File: src/rtl/uc_microc.sv
// uc_microc: control unit and start/WAIT/HALT sequencer for the microc datapath.
// Latency: decode is combinational from (state, Opcode, z); WAIT takes n+2 cycles; HALT stalls the PC until reset.
module uc_microc #(
  parameter int START_CYCLES = 1,
  parameter int WAIT_W       = 2
) (
  input  logic       clk,
  input  logic       reset,
  input  logic [5:0] Opcode,
  input  logic       z,
  output logic       s_inc,
  output logic       s_inm,
  output logic       we3,
  output logic       wez,
  output logic [2:0] Op,
  output logic       pc_we,
  output logic       halted
);

  typedef enum logic [1:0] {
    ST_START = 2'd0,
    ST_RUN   = 2'd1,
    ST_WAIT  = 2'd2,
    ST_HALT  = 2'd3
  } state_t;

  localparam logic [1:0] START_LAST = 2'(START_CYCLES - 1);

  state_t            state, state_nxt;
  logic [1:0]        start_cnt, start_cnt_nxt;
  logic [WAIT_W-1:0] wait_cnt, wait_cnt_nxt;

  always_ff @(posedge clk or posedge reset) begin
    if (reset) begin
      state     <= ST_START;
      start_cnt <= '0;
      wait_cnt  <= '0;
    end else begin
      state     <= state_nxt;
      start_cnt <= start_cnt_nxt;
      wait_cnt  <= wait_cnt_nxt;
    end
  end

  always_comb begin
    state_nxt     = state;
    start_cnt_nxt = start_cnt;
    wait_cnt_nxt  = wait_cnt;
    s_inc         = 1'b0;
    s_inm         = 1'b0;
    we3           = 1'b0;
    wez           = 1'b0;
    Op            = 3'b000;
    pc_we         = 1'b0;
    halted        = 1'b0;

    case (state)
      ST_START: begin
        if (start_cnt == START_LAST) state_nxt = ST_RUN;
        else                         start_cnt_nxt = start_cnt + 2'd1;
      end

      ST_RUN: begin
        if (Opcode[5]) begin
          Op    = Opcode[4:2];
          s_inc = 1'b1;
          we3   = 1'b1;
          wez   = 1'b1;
          pc_we = 1'b1;
        end else begin
          case (Opcode[4:2])
            3'b000: begin
              s_inc = 1'b1;
              s_inm = 1'b1;
              we3   = 1'b1;
              pc_we = 1'b1;
            end
            3'b001: pc_we = 1'b1;
            3'b010: begin
              s_inc = ~z;
              pc_we = 1'b1;
            end
            3'b011: begin
              s_inc = z;
              pc_we = 1'b1;
            end
            3'b101: begin
              wait_cnt_nxt = Opcode[WAIT_W-1:0];
              state_nxt    = ST_WAIT;
            end
            3'b111: state_nxt = ST_HALT;
            // 100 (NOP) and reserved 110 both just advance the PC
            default: begin
              s_inc = 1'b1;
              pc_we = 1'b1;
            end
          endcase
        end
      end

      ST_WAIT: begin
        if (wait_cnt != '0) begin
          wait_cnt_nxt = wait_cnt - WAIT_W'(1);
        end else begin
          s_inc     = 1'b1;
          pc_we     = 1'b1;
          state_nxt = ST_RUN;
        end
      end

      ST_HALT: halted = 1'b1;

      default: state_nxt = ST_START;
    endcase
  end

endmodule
File: config.mk
export PLATFORM = asap7
export DESIGN_NAME = uc_microc
export DESIGN_NICKNAME = d
export VERILOG_FILES = /design/src/rtl/uc_microc.sv
export SDC_FILE = /design/constraint.sdc
export NUM_CORES = 1
export LEC_CHECK = 0
export BUFFER_PORTS_ARGS = -buffer_cell BUFx2_ASAP7_75t_R
export CORE_MARGIN = 2
export CORE_UTILIZATION = 42
export CORNER = TC
export CTS_CLUSTER_DIAMETER = 25
export CTS_CLUSTER_SIZE = 10
export DETAILED_ROUTE_END_ITERATION = 6
export GPL_ROUTABILITY_DRIVEN = 0
export PLACE_DENSITY = 0.68
export SYNTH_ARGS = -nofsm -noshare
export SYNTH_HDL_FRONTEND = slang
export SYNTH_SLANG_ARGS = --single-unit
File: constraint.sdc
# times in ps, capacitances in fF
create_clock -name clk -period 576 [get_ports clk]
set_input_delay 86.4 -clock clk [delete_from_list [all_inputs] [get_ports clk]]
set_output_delay 86.4 -clock clk [all_outputs]
set_load 3 [all_outputs]
File: asap7_excerpts/config.mk
# Excerpt of asap7/config.mk
# A value set with ?= is a default, which the design's own settings replace.
export DONT_USE_CELLS          = *x1p*_ASAP7* *xp*_ASAP7*
export DONT_USE_CELLS          += SDF* ICG*
export PLACE_DENSITY ?= 0.60
export MIN_ROUTING_LAYER       ?= M2
export MIN_CLK_ROUTING_LAYER   ?= M4
export MAX_ROUTING_LAYER       ?= M7
File: asap7_excerpts/tech.lef
# Excerpt of asap7/lef/asap7_tech_1x_201209.lef
LAYER M2
  TYPE ROUTING ;
  DIRECTION HORIZONTAL ;
  WIDTH 0.018 ;
  PITCH 0.045 0.036 ;
END M2
LAYER M3
  TYPE ROUTING ;
  DIRECTION VERTICAL ;
  PITCH 0.036 ;
  WIDTH 0.018 ;
END M3
LAYER M4
  TYPE ROUTING ;
  DIRECTION HORIZONTAL ;
  PITCH 0.048 ;
  WIDTH 0.024 ;
END M4
LAYER M5
  TYPE ROUTING ;
  DIRECTION VERTICAL ;
  PITCH 0.048 ;
  WIDTH 0.024 ;
END M5
LAYER M6
  TYPE ROUTING ;
  DIRECTION HORIZONTAL ;
  PITCH 0.064 ;
  WIDTH 0.032 ;
END M6
LAYER M7
  TYPE ROUTING ;
  DIRECTION VERTICAL ;
  PITCH 0.064 ;
  WIDTH 0.032 ;
  TYPE ROUTING ;
  DIRECTION VERTICAL ;
END M7
# Excerpt of asap7/lef/asap7sc7p5t_28_R_1x_220121a.lef
SITE asap7sc7p5t
  CLASS CORE ;
  SIZE 0.054 BY 0.270 ;
END asap7sc7p5t
File: asap7_excerpts/setRC.tcl
# Excerpt of asap7/setRC.tcl
# kohm/um and fF/um, for estimates until the routed wires are extracted.
set_layer_rc -layer M2 -resistance 4.62311E-02 -capacitance 1.84542E-01
set_layer_rc -layer M3 -resistance 3.63251E-02 -capacitance 1.53955E-01
set_layer_rc -layer M4 -resistance 2.03083E-02 -capacitance 1.89434E-01
set_layer_rc -layer M5 -resistance 1.93005E-02 -capacitance 1.71593E-01
set_layer_rc -layer M6 -resistance 1.18619E-02 -capacitance 1.76146E-01
set_layer_rc -layer M7 -resistance 1.25311E-02 -capacitance 1.47030E-01
set_wire_rc -signal -resistance 3.23151E-02 -capacitance 1.73323E-01
set_wire_rc -clock -resistance 5.13971E-02 -capacitance 1.44549E-01
File: asap7_excerpts/cells.lib
/* Excerpt of the cell library that the flow read, with its values unchanged. Cells: for some kinds
   of gate, the type with the most instances after synthesis of the first run. Some cells of the
   worst setup path after synthesis of the first run are included. Some of that path's arcs have
   their delay table, with only the index points near the path's slews and loads. Further tables are
   examples, with their first few index points only. Units and nominal conditions, the same in each
   file, are given once. Other cells, attributes and tables are omitted. */
/* asap7/lib/NLDM/asap7sc7p5t_INVBUF_RVT_TT_nldm_220122.lib.gz */
library (asap7sc7p5t_INVBUF_RVT_TT_nldm_211120) {
  delay_model : table_lookup;
  capacitive_load_unit (1,ff);
  leakage_power_unit : "1pW";
  time_unit : "1ps";
  voltage_unit : "1V";
  nom_temperature : 25;
  nom_voltage : 0.7;
  operating_conditions (PVT_0P7V_25C) {
    process : 1;
    temperature : 25;
    voltage : 0.7;
  }
  lu_table_template (delay_template_7x7_x1) {
    variable_1 : input_net_transition;
    variable_2 : total_output_net_capacitance;
  }
  cell (BUFx3_ASAP7_75t_R) {
    area : 0.08748;
    pin (Y) {
      direction : output;
      function : "A";
      max_capacitance : 92.16;
      timing () {
        related_pin : "A";
        timing_sense : positive_unate;
        timing_type : combinational;
        cell_fall (delay_template_7x7_x1) {
          index_1 ("5, 10");
          index_2 ("2.88, 5.76, 11.52, 23.04");
          values ( \
            "18.8667, 22.6254, 29.2754, 41.9648", \
            "20.5664, 24.3236, 30.9962, 43.6936" \
          );
        }
      }
    }
    pin (A) {
      direction : input;
      capacitance : 0.62959;
      rise_capacitance : 0.62959;
      fall_capacitance : 0.629566;
    }
  }
  cell (INVx1_ASAP7_75t_R) {
    area : 0.04374;
    leakage_power () {
      value : 51.1588;
    }
    pin (Y) {
      direction : output;
      function : "!A";
      max_capacitance : 46.08;
      timing () {
        related_pin : "A";
        timing_sense : negative_unate;
        timing_type : combinational;
        cell_rise (delay_template_7x7_x1) {
          index_1 ("10, 20, 40");
          index_2 ("1.44, 2.88, 5.76");
          values ( \
            "11.6159, 17.3129, 28.738", \
            "15.2686, 21.1646, 32.4575", \
            "20.6986, 28.2361, 39.9619" \
          );
        }
      }
    }
    pin (A) {
      direction : input;
      capacitance : 0.619928;
      rise_capacitance : 0.619928;
      fall_capacitance : 0.619647;
    }
  }
}
/* asap7/lib/NLDM/asap7sc7p5t_OA_RVT_TT_nldm_211120.lib.gz */
library (asap7sc7p5t_OA_RVT_TT_nldm_211120) {
  power_lut_template (power_template_7x7_x1) {
    variable_1 : input_transition_time;
    variable_2 : total_output_net_capacitance;
  }
  cell (OA21x2_ASAP7_75t_R) {
    area : 0.10206;
    leakage_power () {
      value : 177.822;
    }
    pin (Y) {
      direction : output;
      function : "(A1 * B) + (A2 * B)";
      max_capacitance : 92.16;
      internal_power () {
        related_pin : "B";
        when : "(!A1 * A2)";
        rise_power (power_template_7x7_x1) {
          index_1 ("5, 10, 20");
          index_2 ("1.44, 2.88");
          values ( \
            "0.171632, 0.179926", \
            "0.167973, 0.176017", \
            "0.163838, 0.167562" \
          );
        }
      }
    }
    pin (A1) {
      direction : input;
      capacitance : 0.554684;
      rise_capacitance : 0.547145;
      fall_capacitance : 0.554684;
    }
    pin (A2) {
      direction : input;
      capacitance : 0.584891;
      rise_capacitance : 0.583924;
      fall_capacitance : 0.584891;
    }
    pin (B) {
      direction : input;
      capacitance : 0.572654;
      rise_capacitance : 0.572654;
      fall_capacitance : 0.565111;
    }
  }
}
/* asap7/lib/NLDM/asap7sc7p5t_SEQ_RVT_TT_nldm_220123.lib */
library (asap7sc7p5t_SEQ_RVT_TT_nldm_220123) {
  power_lut_template (passive_power_template_7x1) {
    variable_1 : input_transition_time;
  }
  cell (DFFASRHQNx1_ASAP7_75t_R) {
    area : 0.37908;
    leakage_power () {
      value : 288.555;
    }
    pin (QN) {
      direction : output;
      function : "IQN";
      max_capacitance : 46.08;
    }
    pin (CLK) {
      direction : input;
      capacitance : 0.462899;
      rise_capacitance : 0.462899;
      fall_capacitance : 0.461096;
      internal_power () {
        when : "(!D * !RESETN * !SETN * !QN)";
        rise_power (passive_power_template_7x1) {
          index_1 ("5, 10, 20");
          values ( \
            "0.267014, 0.264108, 0.259228" \
          );
        }
      }
    }
    pin (D) {
      direction : input;
      capacitance : 0.561679;
      rise_capacitance : 0.561679;
      fall_capacitance : 0.558755;
    }
    pin (RESETN) {
      direction : input;
      capacitance : 0.73979;
      rise_capacitance : 0.73979;
      fall_capacitance : 0.737324;
    }
    pin (SETN) {
      direction : input;
      capacitance : 1.07945;
      rise_capacitance : 1.07724;
      fall_capacitance : 1.07945;
    }
    ff (IQN,IQNN) {
      clear : "!SETN";
      clocked_on : "CLK";
      next_state : "!D";
      preset : "!RESETN";
    }
  }
}
/* asap7/lib/NLDM/asap7sc7p5t_SIMPLE_RVT_TT_nldm_211120.lib.gz */
library (asap7sc7p5t_SIMPLE_RVT_TT_nldm_211120) {
  lu_table_template (delay_template_7x7_x1) {
    variable_1 : input_net_transition;
    variable_2 : total_output_net_capacitance;
  }
  cell (OR3x1_ASAP7_75t_R) {
    area : 0.08748;
    pin (Y) {
      direction : output;
      function : "(A) + (B) + (C)";
      max_capacitance : 46.08;
      timing () {
        related_pin : "C";
        timing_sense : positive_unate;
        timing_type : combinational;
        cell_fall (delay_template_7x7_x1) {
          index_1 ("10, 20, 40, 80");
          index_2 ("0.72, 1.44");
          values ( \
            "29.074, 32.6708", \
            "31.1625, 34.7543", \
            "34.8504, 38.4776", \
            "40.131, 43.9123" \
          );
        }
      }
    }
    pin (A) {
      direction : input;
      capacitance : 0.591509;
      rise_capacitance : 0.591509;
      fall_capacitance : 0.589412;
    }
    pin (B) {
      direction : input;
      capacitance : 0.553062;
      rise_capacitance : 0.541743;
      fall_capacitance : 0.553062;
    }
    pin (C) {
      direction : input;
      capacitance : 0.553348;
      rise_capacitance : 0.540973;
      fall_capacitance : 0.553348;
    }
  }
  cell (OR4x2_ASAP7_75t_R) {
    area : 0.11664;
    pin (Y) {
      direction : output;
      function : "(A) + (B) + (C) + (D)";
      max_capacitance : 92.16;
      timing () {
        related_pin : "D";
        timing_sense : positive_unate;
        timing_type : combinational;
        cell_fall (delay_template_7x7_x1) {
          index_1 ("10, 20, 40");
          index_2 ("1.44, 2.88");
          values ( \
            "46.4845, 51.2015", \
            "48.3462, 53.0483", \
            "51.7087, 56.423" \
          );
        }
      }
    }
    pin (A) {
      direction : input;
      capacitance : 0.594252;
      rise_capacitance : 0.594252;
      fall_capacitance : 0.593237;
    }
    pin (B) {
      direction : input;
      capacitance : 0.551577;
      rise_capacitance : 0.539858;
      fall_capacitance : 0.551577;
    }
    pin (C) {
      direction : input;
      capacitance : 0.548324;
      rise_capacitance : 0.536945;
      fall_capacitance : 0.548324;
    }
    pin (D) {
      direction : input;
      capacitance : 0.565738;
      rise_capacitance : 0.553435;
      fall_capacitance : 0.565738;
    }
  }
}
; Cells and area after synthesis of the first run, for the excerpt's cell types
[synth_cells_by_type]
columns = lib_cell, count, total_area_um2
row1 = INVx1, 7, 0.306
row2 = DFFASRHQNx1, 6, 2.274
row3 = OA21x2, 5, 0.510
row4 = OR3x1, 4, 0.350
row5 = OR4x2, 2, 0.233
row6 = BUFx3, 2, 0.175
row7 = other types (16), 33, 3.383
row8 = all cells, 59, 7.232

; Worst setup path after synthesis of the first run, arc by arc
; No wires, ideal clock.
[synth_path_start]
path_type = input to output
port_arrival_ps = 86.4
[synth_path_arcs]
columns = lib_cell, pins, edges, input_transition_ps, load_fF, cell_delay_ps
row1 = BUFx3, A->Y, fall->fall, 0.0, 7.15, 22.5
row2 = OR3x1, C->Y, fall->fall, 20.5, 0.57, 30.5
row3 = OR4x2, D->Y, fall->fall, 11.0, 0.62, 44.0
row4 = INVx1, A->Y, fall->rise, 14.0, 3.00, 19.3
[synth_capture]
arrival_time_ps = 202.7
required_ps = 489.6
setup_slack_ps = 286.9

==> flow_metrics.env, run 1 <==
export IMPL_synth_common_cells="INVx1 (7), DFFASRHQNx1 (6), AND2x2 (5), AO21x1 (5), OA21x2 (5)"
export IMPL_rows=14
export IMPL_synth_seq_cells=6
export IMPL_grt_max_degree=11
export IMPL_die_w_microns=8.15
export IMPL_synth_comb_area_leader="simple AND/OR/NAND/NOR gates"
export IMPL_cp_slowest_cell="DFFASRHQNx1"
export IMPL_period_minus_slack_ps=369
export IMPL_crit_buf_inv=2
export IMPL_crit_path_end_kind="output pin"
export IMPL_netlist_instances=59
export IMPL_cts_setup_buffers=0
export IMPL_path_max_fanout=9
export IMPL_cts_made_buffers=3
export IMPL_drv_slew=0
export IMPL_clock_sinks=6
export IMPL_arrival_ps=283
export IMPL_max_slew_margin_rel=0.629
export IMPL_synthXorXnorAreaFrac=0.0444
export IMPL_outcome="completed"
export IMPL_crit_path_cell_trace="INVx1 -> AND2x2 -> AO32x1 -> AO21x1 -> BUFx2"
export IMPL_drc_errors=0
export IMPL_num_vias=576
export IMPL_netlist_area_leader_share=0.315
export IMPL_path_class="reg2out"
export IMPL_synth_flop_cell="DFFASRHQNx1"
export IMPL_tightestPinTransition_ps=119
export IMPL_yosysSeqAreaShare=0.315
export IMPL_min_period_over_period=0.641
export IMPL_max_stage_delay_ps=88
export IMPL_area_growth_pct=29.0
export IMPL_ctsResizeCount=0
export IMPL_grt_use_total=0.0297
export IMPL_nets=91
export IMPL_leakagePower_uw=0.00798
export IMPL_r2r_setup_slack_ps=329
export IMPL_required_ps=490
export IMPL_grt_ovfl_total=0
export IMPL_synth_distinct_cells=22
export IMPL_design_core_area_sq_um=15.3
export IMPL_finalSetupViolations=0
export IMPL_insertion_delay_ps=36
export IMPL_layout_drive_gt1_share=0.463
export IMPL_dr_pass1_iters=2
export IMPL_synthTopCellsByArea="DFFASRHQNx1 (31%), OA21x2 (7.1%), AND2x2 (6.0%)"
export IMPL_wl_microns=151
export IMPL_timing_fmax_mhz=2710
export IMPL_cts_tree="done"
export IMPL_yosysMostFrequentCell="INVx1"
export IMPL_hp_class="in2async"
export IMPL_grt_setup_unrepaired="no"
export IMPL_io_pins=18
export IMPL_avgSynthCellArea_sq_um=0.123
export IMPL_final_antenna_net_count=0
export IMPL_h_tree_depth=1
export IMPL_dp_hpwl_microns=127
export IMPL_cts_root_buf="BUFx2"
export IMPL_crit_path_start_kind="register"
export IMPL_cts_buffer_depth=2
export IMPL_clkTransAtPathRegs_ps=12
export IMPL_final_design_area_no_fill_sq_um=9.33
export IMPL_synth_largest_area_cell="DFFASRHQNx1"
export IMPL_holdBufCountCts=0
export IMPL_num_fill_cells=93
export IMPL_clock_skew_ps=1.62
export IMPL_synthSimpleGateAreaFrac=0.276
export IMPL_drt_iter0_drc=29
export IMPL_avgViaCountPerCell=5.33
export IMPL_tns_ps=0
export IMPL_port_buffers=17
export IMPL_initial_utilization=0.472
export IMPL_place_area_sq_um=9.11
export IMPL_grt_first_pass_wirelength_microns=239
export IMPL_synth_compound_area_frac=0.248
export IMPL_die_h_microns=8.15
export IMPL_first_global_vias=515
export IMPL_dieArea_sq_um=66.4
export IMPL_synthArstFlopShare=1.00
export IMPL_max_cap_violations=0
export IMPL_hold_viol=0
export IMPL_syn_cell_area_sq_um=7.23
export IMPL_p_per_area_nw_per_um2=3460
export IMPL_wire_per_inst_microns=1.40
export IMPL_path_delay_family="flip-flops"
export IMPL_ir_drop_v=0.00112
export IMPL_synthAdderAreaFrac=0
export IMPL_diodes=0
export IMPL_yosysWarnings=1
-- logic make-up after synthesis --
logic type,Yosys count
simple gates,21
xor+xnor,2
other cells,1
flops,6
buf+inv,12
compound gates,17
-- stage by stage --
step / total power [uW] / util / hold slack (ps) / setup WS, ps / instances
2_1_floorplan: 20.7 / - / 77.9 / 287 / 64
3_3_place_gp: 22.9 / 0.595 / 84.3 / 252 / 105
3_5_place_dp: 22.8 / 0.595 / 83.6 / 249 / 105
4_1_cts: 32.3 / 0.610 / 58.2 / 208 / 108
5_1_grt: 33.7 / 0.610 / 56.9 / 194 / 108
6_report: 32.3 / 0.610 / 59.0 / 207 / 108
-- registers in the layout, indices dropped and copies added (netlist names) --
signal,cells
start_cnt,2
state,2
wait_cnt,2
-- worst paths after layout --
path                           endpoint  cells past startpoint    startpoint
max in group asynchronous   wait_cnt[1]                      2         reset
min                        start_cnt[0]                      2         reset
min reg2reg                start_cnt[0]                      2  start_cnt[0]
min in group clk           start_cnt[0]                      2  start_cnt[0]
max                               pc_we                      5      state[0]
max reg2reg                 wait_cnt[0]                      4      state[1]
-- placed cells by master (no fill, tap or decap) --
cell / instances
AND2x2: 5
AND3x1: 3
AND4x2: 1
AO21x1: 5
AO32x1: 1
AOI21x1: 3
BUFx2: 20
DFFASRHQNx1: 6
INVx1: 7
INVx5: 1
NAND2x1: 2
NOR2x1: 3
NOR3x1: 1
OA21x2: 5
OA22x2: 1
OAI21x1: 2
OR3x1: 4
OR4x2: 2
TIEHIx1: 6
XNOR2x2: 2
-- routing by layer --
layer | GRT usage | wire length (microns) | share of wire
M2 | 0.0542 | 53 | 0.35
M3 | 0.0470 | 66 | 0.44
M4 | 0.0177 | 10 | 0.066
M5 | 0.0302 | 20 | 0.13
M6 | 0 | 0 | 0
M7 | 0 | 0 | 0
-- where the power goes --
group	switching, uW	internal [uW]
Clock	4.28	5.27
Combinational	3.88	4.74
Sequential	2.68	11.4
Total	10.8	21.4
-- final cells by class --
class / count / area, sq um / share of cell area
Clock buffer: 3 / 0.219 / 0.0234
Sequential cell: 6 / 2.27 / 0.244
Tie cell: 6 / 0.262 / 0.0281
Tap cell: 28 / 0.816 / 0.0875
Multi-Input combinational cell: 40 / 4.11 / 0.441
Inverter: 8 / 0.408 / 0.0438
Timing Repair Buffer: 17 / 1.24 / 0.133
(Power assumes the default switching activity.)
==> inputs of run 2 (changes only) <==
--- a/config.mk
+++ b/config.mk
@@ -5,7 +5,9 @@
 export SDC_FILE = /design/constraint.sdc
 export NUM_CORES = 1
 export LEC_CHECK = 0
+export ABC_AREA = 1
 export BUFFER_PORTS_ARGS = -buffer_cell BUFx2_ASAP7_75t_R
+export CORE_ASPECT_RATIO = 1.25
 export CORE_MARGIN = 2
 export CORE_UTILIZATION = 42
 export CORNER = TC
==> constraint.sdc (replaced) <==
# times in ps, capacitances in fF
create_clock -name clk -period 330 [get_ports clk]
set_input_delay 49.5 -clock clk [delete_from_list [all_inputs] [get_ports clk]]
set_output_delay 49.5 -clock clk [all_outputs]
set_load 3 [all_outputs]
==> run 2 against run 1 <==
Compared with the run above: setup slack lost 180 ps; count of clock-buffer cells in the layout is the same; design area grew 36%; largest power group is now combinational cells; utilization shrank 2.8 points; global-route usage grew 0.24 points; die area grew 19%.
==> flow_metrics.env, run 2 <==
export IMPL_drt_iter0_drc=17
export IMPL_area_growth_pct=26.9
export IMPL_crit_path_end_kind="output pin"
export IMPL_num_vias=696
export IMPL_dp_hpwl_microns=172
export IMPL_min_period_over_period=0.918
export IMPL_die_h_microns=9.46
export IMPL_clock_sinks=6
export IMPL_cts_tree="done"
export IMPL_ir_drop_v=0.00623
export IMPL_p_per_area_nw_per_um2=16800
export IMPL_max_slew_margin_rel=0.826
export IMPL_r2r_setup_slack_ps=106
export IMPL_drc_errors=0
export IMPL_clock_skew_ps=2.95
export IMPL_avgSynthCellArea_sq_um=0.127
export IMPL_path_class="reg2out"
export IMPL_crit_path_start_kind="register"
export IMPL_hold_viol=0
export IMPL_max_stage_delay_ps=55
export IMPL_finalSetupViolations=0
export IMPL_grt_setup_unrepaired="no"
export IMPL_hp_class="in2async"
export IMPL_io_pins=18
export IMPL_power_uw=214
export IMPL_synth_seq_cells=6
export IMPL_diodes=0
export IMPL_yosysMostFrequentCell="INVx1"
export IMPL_syn_cell_area_sq_um=10.0
export IMPL_crit_path_cell_trace="BUFx3 -> INVx11 -> NOR2x2 -> NAND2x1 -> NAND2x1 -> AO21x1 -> BUFx2"
export IMPL_synthTopCellsByArea="DFFASRHQNx1 (23%), OAI21x1 (9.3%), NAND2x1 (7.8%)"
export IMPL_netlist_area_leader_share=0.227
export IMPL_leakagePower_uw=0.00881
export IMPL_cpMostUsedCell="NAND2x1"
export IMPL_path_max_fanout=7
export IMPL_dr_pass1_iters=2
export IMPL_synth_largest_area_cell="DFFASRHQNx1"
export IMPL_yosysWarnings=1
export IMPL_holdBufCountCts=0
export IMPL_tns_ps=0
export IMPL_period_minus_slack_ps=303
export IMPL_path_delay_family="buffers and inverters"
export IMPL_design_core_area_sq_um=21.9
export IMPL_synth_distinct_cells=22
export IMPL_grt_use_total=0.0320
export IMPL_required_ps=281
export IMPL_first_global_vias=730
export IMPL_cts_root_buf="BUFx2"
export IMPL_arrival_ps=253
export IMPL_timing_fmax_mhz=3300
export IMPL_die_w_microns=8.37
export IMPL_layout_drive_gt1_share=0.390
export IMPL_synth_common_cells="INVx1 (10), NAND2x1 (9), NOR2x1 (8), OAI21x1 (8)"
export IMPL_clkTransAtPathRegs_ps=15
export IMPL_fin_util=0.582
export IMPL_top_regs="start_cnt (2), state (2), wait_cnt (2)"
export IMPL_dpl_cell_count=139
export IMPL_initial_utilization=0.458
export IMPL_drv_slew=0
export IMPL_h_tree_depth=1
export IMPL_grt_max_degree=8
export IMPL_grt_ovfl_total=0
export IMPL_port_buffers=17
export IMPL_tightestPinTransition_ps=55.8
export IMPL_stdcell_count=143
export IMPL_final_common_cell="BUFx2"
export IMPL_synthArstFlopShare=1.00
export IMPL_grt_first_pass_wirelength_microns=321
export IMPL_cts_made_buffers=3
export IMPL_netlist_instances=79
export IMPL_final_antenna_net_count=0
export IMPL_cts_buffer_depth=2
export IMPL_wire_per_inst_microns=1.31
export IMPL_nets=116
export IMPL_crit_buf_inv=3
export IMPL_avgViaCountPerCell=4.87
export IMPL_max_cap_violations=0
export IMPL_synth_flop_cell="DFFASRHQNx1"
export IMPL_wl_microns=188
export IMPL_mostFrequentLayoutCells="BUFx2 (20), INVx1 (10), NAND2x1 (9)"
export IMPL_rows=19
export IMPL_insertion_delay_ps=37
export IMPL_yosysSeqAreaShare=0.227
export IMPL_dieArea_sq_um=79.2
export IMPL_num_fill_cells=146
export IMPL_hold_ws_ps=19.4
export IMPL_cp_slowest_cell="DFFASRHQNx1"
export IMPL_outcome="completed"
==> run 2: cell families after synthesis <==
logic type	count (synthesis)	share of synthesized area
simple gates	35	0.395
compound gates	19	0.208
buf+inv	15	0.118
flops	6	0.227
xor+xnor	3	0.0480
other cells	1	0.00436
==> run 2: final timing paths <==
kind	start	endpoint	depth (start not counted)
setup / recovery	state[0]	pc_we	7
hold / removal	reset	wait_cnt[1]	2
setup reg to reg	state[0]	wait_cnt[0]	7
hold reg to reg	wait_cnt[1]	wait_cnt[1]	3
max in group asynchronous	reset	start_cnt[1]	2
min in group clk	Opcode[1]	wait_cnt[1]	5
==> run 2: layout make-up <==
class	count	area, sq um	area share
clock buffers	3	0.219	0.0172
inverters	13	0.773	0.0607
multi-input cells	57	6.53	0.513
flip-flops and latches	6	2.27	0.179
well taps	38	1.11	0.0871
tie cells	6	0.262	0.0206
repair buffers	20	1.56	0.123
==> run 2: per-stage QoR <==
step	setup WS, ps	area [sq um]
after floorplan	93.3	10.2
after global placement	50.9	12.4
after detailed placement	49.8	12.4
after CTS	7.68	12.6
after global routing	14.8	12.7
final	27.0	12.7
==> run 2: what timing repair did <==
| item | CTS | global route |
|---|---|---|
| setup buffers | 0 | 1 |
| hold endpoints to repair | 0 | 0 |
| gates resized for setup | 0 | 0 |
| setup endpoints to repair | 0 | 1 |
==> run 2: routing by layer <==
metal	wire, microns	track usage
M5	18	0.0256
M3	94	0.0653
M4	13	0.0121
M2	62	0.0536
M6	0	0
M7	0	0
==> run 2: power breakdown <==
| group | internal (uW) | switching (uW) | leakage [uW] |
|---|---|---|---|
| clock | 9.24 | 8.28 | 0.000205 |
| sequential | 28.6 | 6.59 | 0.00100 |
| combinational | 61.0 | 100 | 0.00760 |
==> inputs of run 3 (changes only) <==
--- a/config.mk
+++ b/config.mk
@@ -7,15 +7,16 @@
 export LEC_CHECK = 0
 export ABC_AREA = 1
 export BUFFER_PORTS_ARGS = -buffer_cell BUFx2_ASAP7_75t_R
-export CORE_ASPECT_RATIO = 1.25
+export CELL_PAD_IN_SITES_DETAIL_PLACEMENT = 2
+export CELL_PAD_IN_SITES_GLOBAL_PLACEMENT = 2
 export CORE_MARGIN = 2
-export CORE_UTILIZATION = 42
+export CORE_UTILIZATION = 30
 export CORNER = TC
 export CTS_CLUSTER_DIAMETER = 25
 export CTS_CLUSTER_SIZE = 10
 export DETAILED_ROUTE_END_ITERATION = 6
 export GPL_ROUTABILITY_DRIVEN = 0
-export PLACE_DENSITY = 0.68
+export PLACE_DENSITY = 0.75
 export SYNTH_ARGS = -nofsm -noshare
 export SYNTH_HDL_FRONTEND = slang
 export SYNTH_SLANG_ARGS = --single-unit
==> run 3 against run 2 <==
Compared with the run above: hold slack improved by 3.6 ps; via count increased by 0.72%; register-to-register slack got worse by 2 ps; first-iteration DRC count increased by 53%; maximum frequency increased by 0.50%; count of clock-buffer cells in the layout unchanged; critical endpoint is now s_inc; largest power group unchanged; highest routed layer unchanged.
==> flow_metrics.env, run 3 (synthesis results as in run 2) <==
export IMPL_hold_viol=0
export IMPL_wl_microns=211
export IMPL_grt_max_degree=8
export IMPL_port_buffers=17
export IMPL_path_class="reg2out"
export IMPL_finalSetupViolations=0
export IMPL_period_minus_slack_ps=301
export IMPL_p_per_area_nw_per_um2=16500
export IMPL_initial_utilization=0.325
export IMPL_tightestPinTransition_ps=54.1
export IMPL_reg2reg_from="state[1]"
export IMPL_final_design_area_no_fill_sq_um=12.6
export IMPL_cts_buffer_depth=2
export IMPL_first_global_vias=802
export IMPL_m2Wirelength_microns=71
export IMPL_die_h_microns=9.78
export IMPL_tns_ps=0
export IMPL_layout_drive_gt1_share=0.385
export IMPL_cts_setup_buffers=0
export IMPL_insertion_delay_ps=36
export IMPL_reg2reg_to="wait_cnt[0]"
export IMPL_ir_drop_v=0.00520
export IMPL_dieArea_sq_um=95.7
export IMPL_grt_setup_unrepaired="no"
export IMPL_final_common_cell="BUFx2"
export IMPL_max_slew_margin_rel=0.831
export IMPL_r2r_setup_slack_ps=104
export IMPL_drc_errors=0
export IMPL_clock_skew_ps=1.37
export IMPL_grt_first_pass_wirelength_microns=367
export IMPL_crit_path_start_kind="register"
export IMPL_ctsResizeCount=0
export IMPL_m4WireLength_microns=10
export IMPL_arrival_ps=252
export IMPL_grt_ovfl_total=0
export IMPL_final_antenna_net_count=0
export IMPL_place_area_sq_um=12.4
export IMPL_io_pins=18
export IMPL_rows=20
export IMPL_nets=115
export IMPL_clkTransAtPathRegs_ps=12
export IMPL_path_max_fanout=7
export IMPL_h_tree_depth=1
export IMPL_cts_root_buf="BUFx2"
export IMPL_rr_worst_depth=7
export IMPL_leakagePower_uw=0.00860
export IMPL_cts_tree="done"
export IMPL_required_ps=281
export IMPL_cts_made_buffers=3
export IMPL_fin_util=0.409
export IMPL_avgViaCountPerCell=4.87
export IMPL_die_w_microns=9.78
export IMPL_wire_per_inst_microns=1.47
export IMPL_num_vias=701
export IMPL_hp_class="in2async"
export IMPL_area_growth_pct=26.0
export IMPL_dr_pass1_iters=3
export IMPL_max_cap_violations=0
export IMPL_power_uw=208
export IMPL_holdBufCountCts=0
export IMPL_mostFrequentLayoutCells="BUFx2 (20), INVx1 (10), NAND2x1 (9)"
export IMPL_crit_path_end_kind="output pin"
export IMPL_design_core_area_sq_um=30.9
export IMPL_dp_hpwl_microns=195
export IMPL_route_m3_wl_microns=114
export IMPL_diodes=0
export IMPL_timing_fmax_mhz=3320
export IMPL_crit_path_start="state[1]"
export IMPL_top_regs="start_cnt (2), state (2), wait_cnt (2)"
export IMPL_drt_iter0_drc=26
export IMPL_num_fill_cells=206
export IMPL_min_period_over_period=0.913
export IMPL_outcome="completed"
export IMPL_grt_use_total=0.0293
export IMPL_drv_slew=0
export IMPL_clock_sinks=6
-- run 3: critical path, cell delays in order (launching register included) --
cell         delay, ps
DFFASRHQNx1         54
BUFx3               35
INVx4               17
NAND2x2             21
NOR2x1              26
NOR2x2              22
OAI21x1             13
BUFx2               25
-- run 3: layout make-up --
cell class              count  area [sq um]  area share
multi-input cells          57          6.53       0.517
inverters                  13         0.773      0.0611
well taps                  40          1.17      0.0923
flip-flops and latches      6          2.27       0.180
repair buffers             19          1.41       0.112
clock buffers               3         0.219      0.0173
tie cells                   6         0.262      0.0208
-- run 3: layer usage --
metal / up-vias / track usage / part of all wire
M7: - / 0 / 0
M1: 291 / - / -
M5: 0 / 0.0144 / 0.071
M6: 0 / 0 / 0
M2: 361 / 0.0528 / 0.34
M4: 18 / 0.0104 / 0.047
M3: 31 / 0.0643 / 0.54
-- run 3: worst max path at each step --
stage,end,depth (start not counted),slack (ps)
2_1_floorplan,pc_we,6,93
3_3_place_gp,s_inc,7,67
3_5_place_dp,s_inc,7,66
4_1_cts,s_inc,7,27
5_1_grt,pc_we,7,16
6_report,s_inc,7,29
-- run 3: metrics by stage --
step | hold WS [ps] | std cells | setup slack, ps
after floorplan | 41.0 | 84 | 93.3
after global placement | 61.1 | 141 | 66.9
after detailed placement | 61.1 | 141 | 66.4
after CTS | 22.7 | 144 | 26.5
after global routing | 22.4 | 144 | 15.5
final | 23.0 | 144 | 28.5
-- run 3: report_power, final --
part / leakage, uW / internal [uW] / total [uW] / switching (uW)
clock network: 0.000205 / 9.20 / 16.6 / 7.41
logic: 0.00740 / 56.7 / 157 / 100
registers: 0.00100 / 28.7 / 34.8 / 6.08
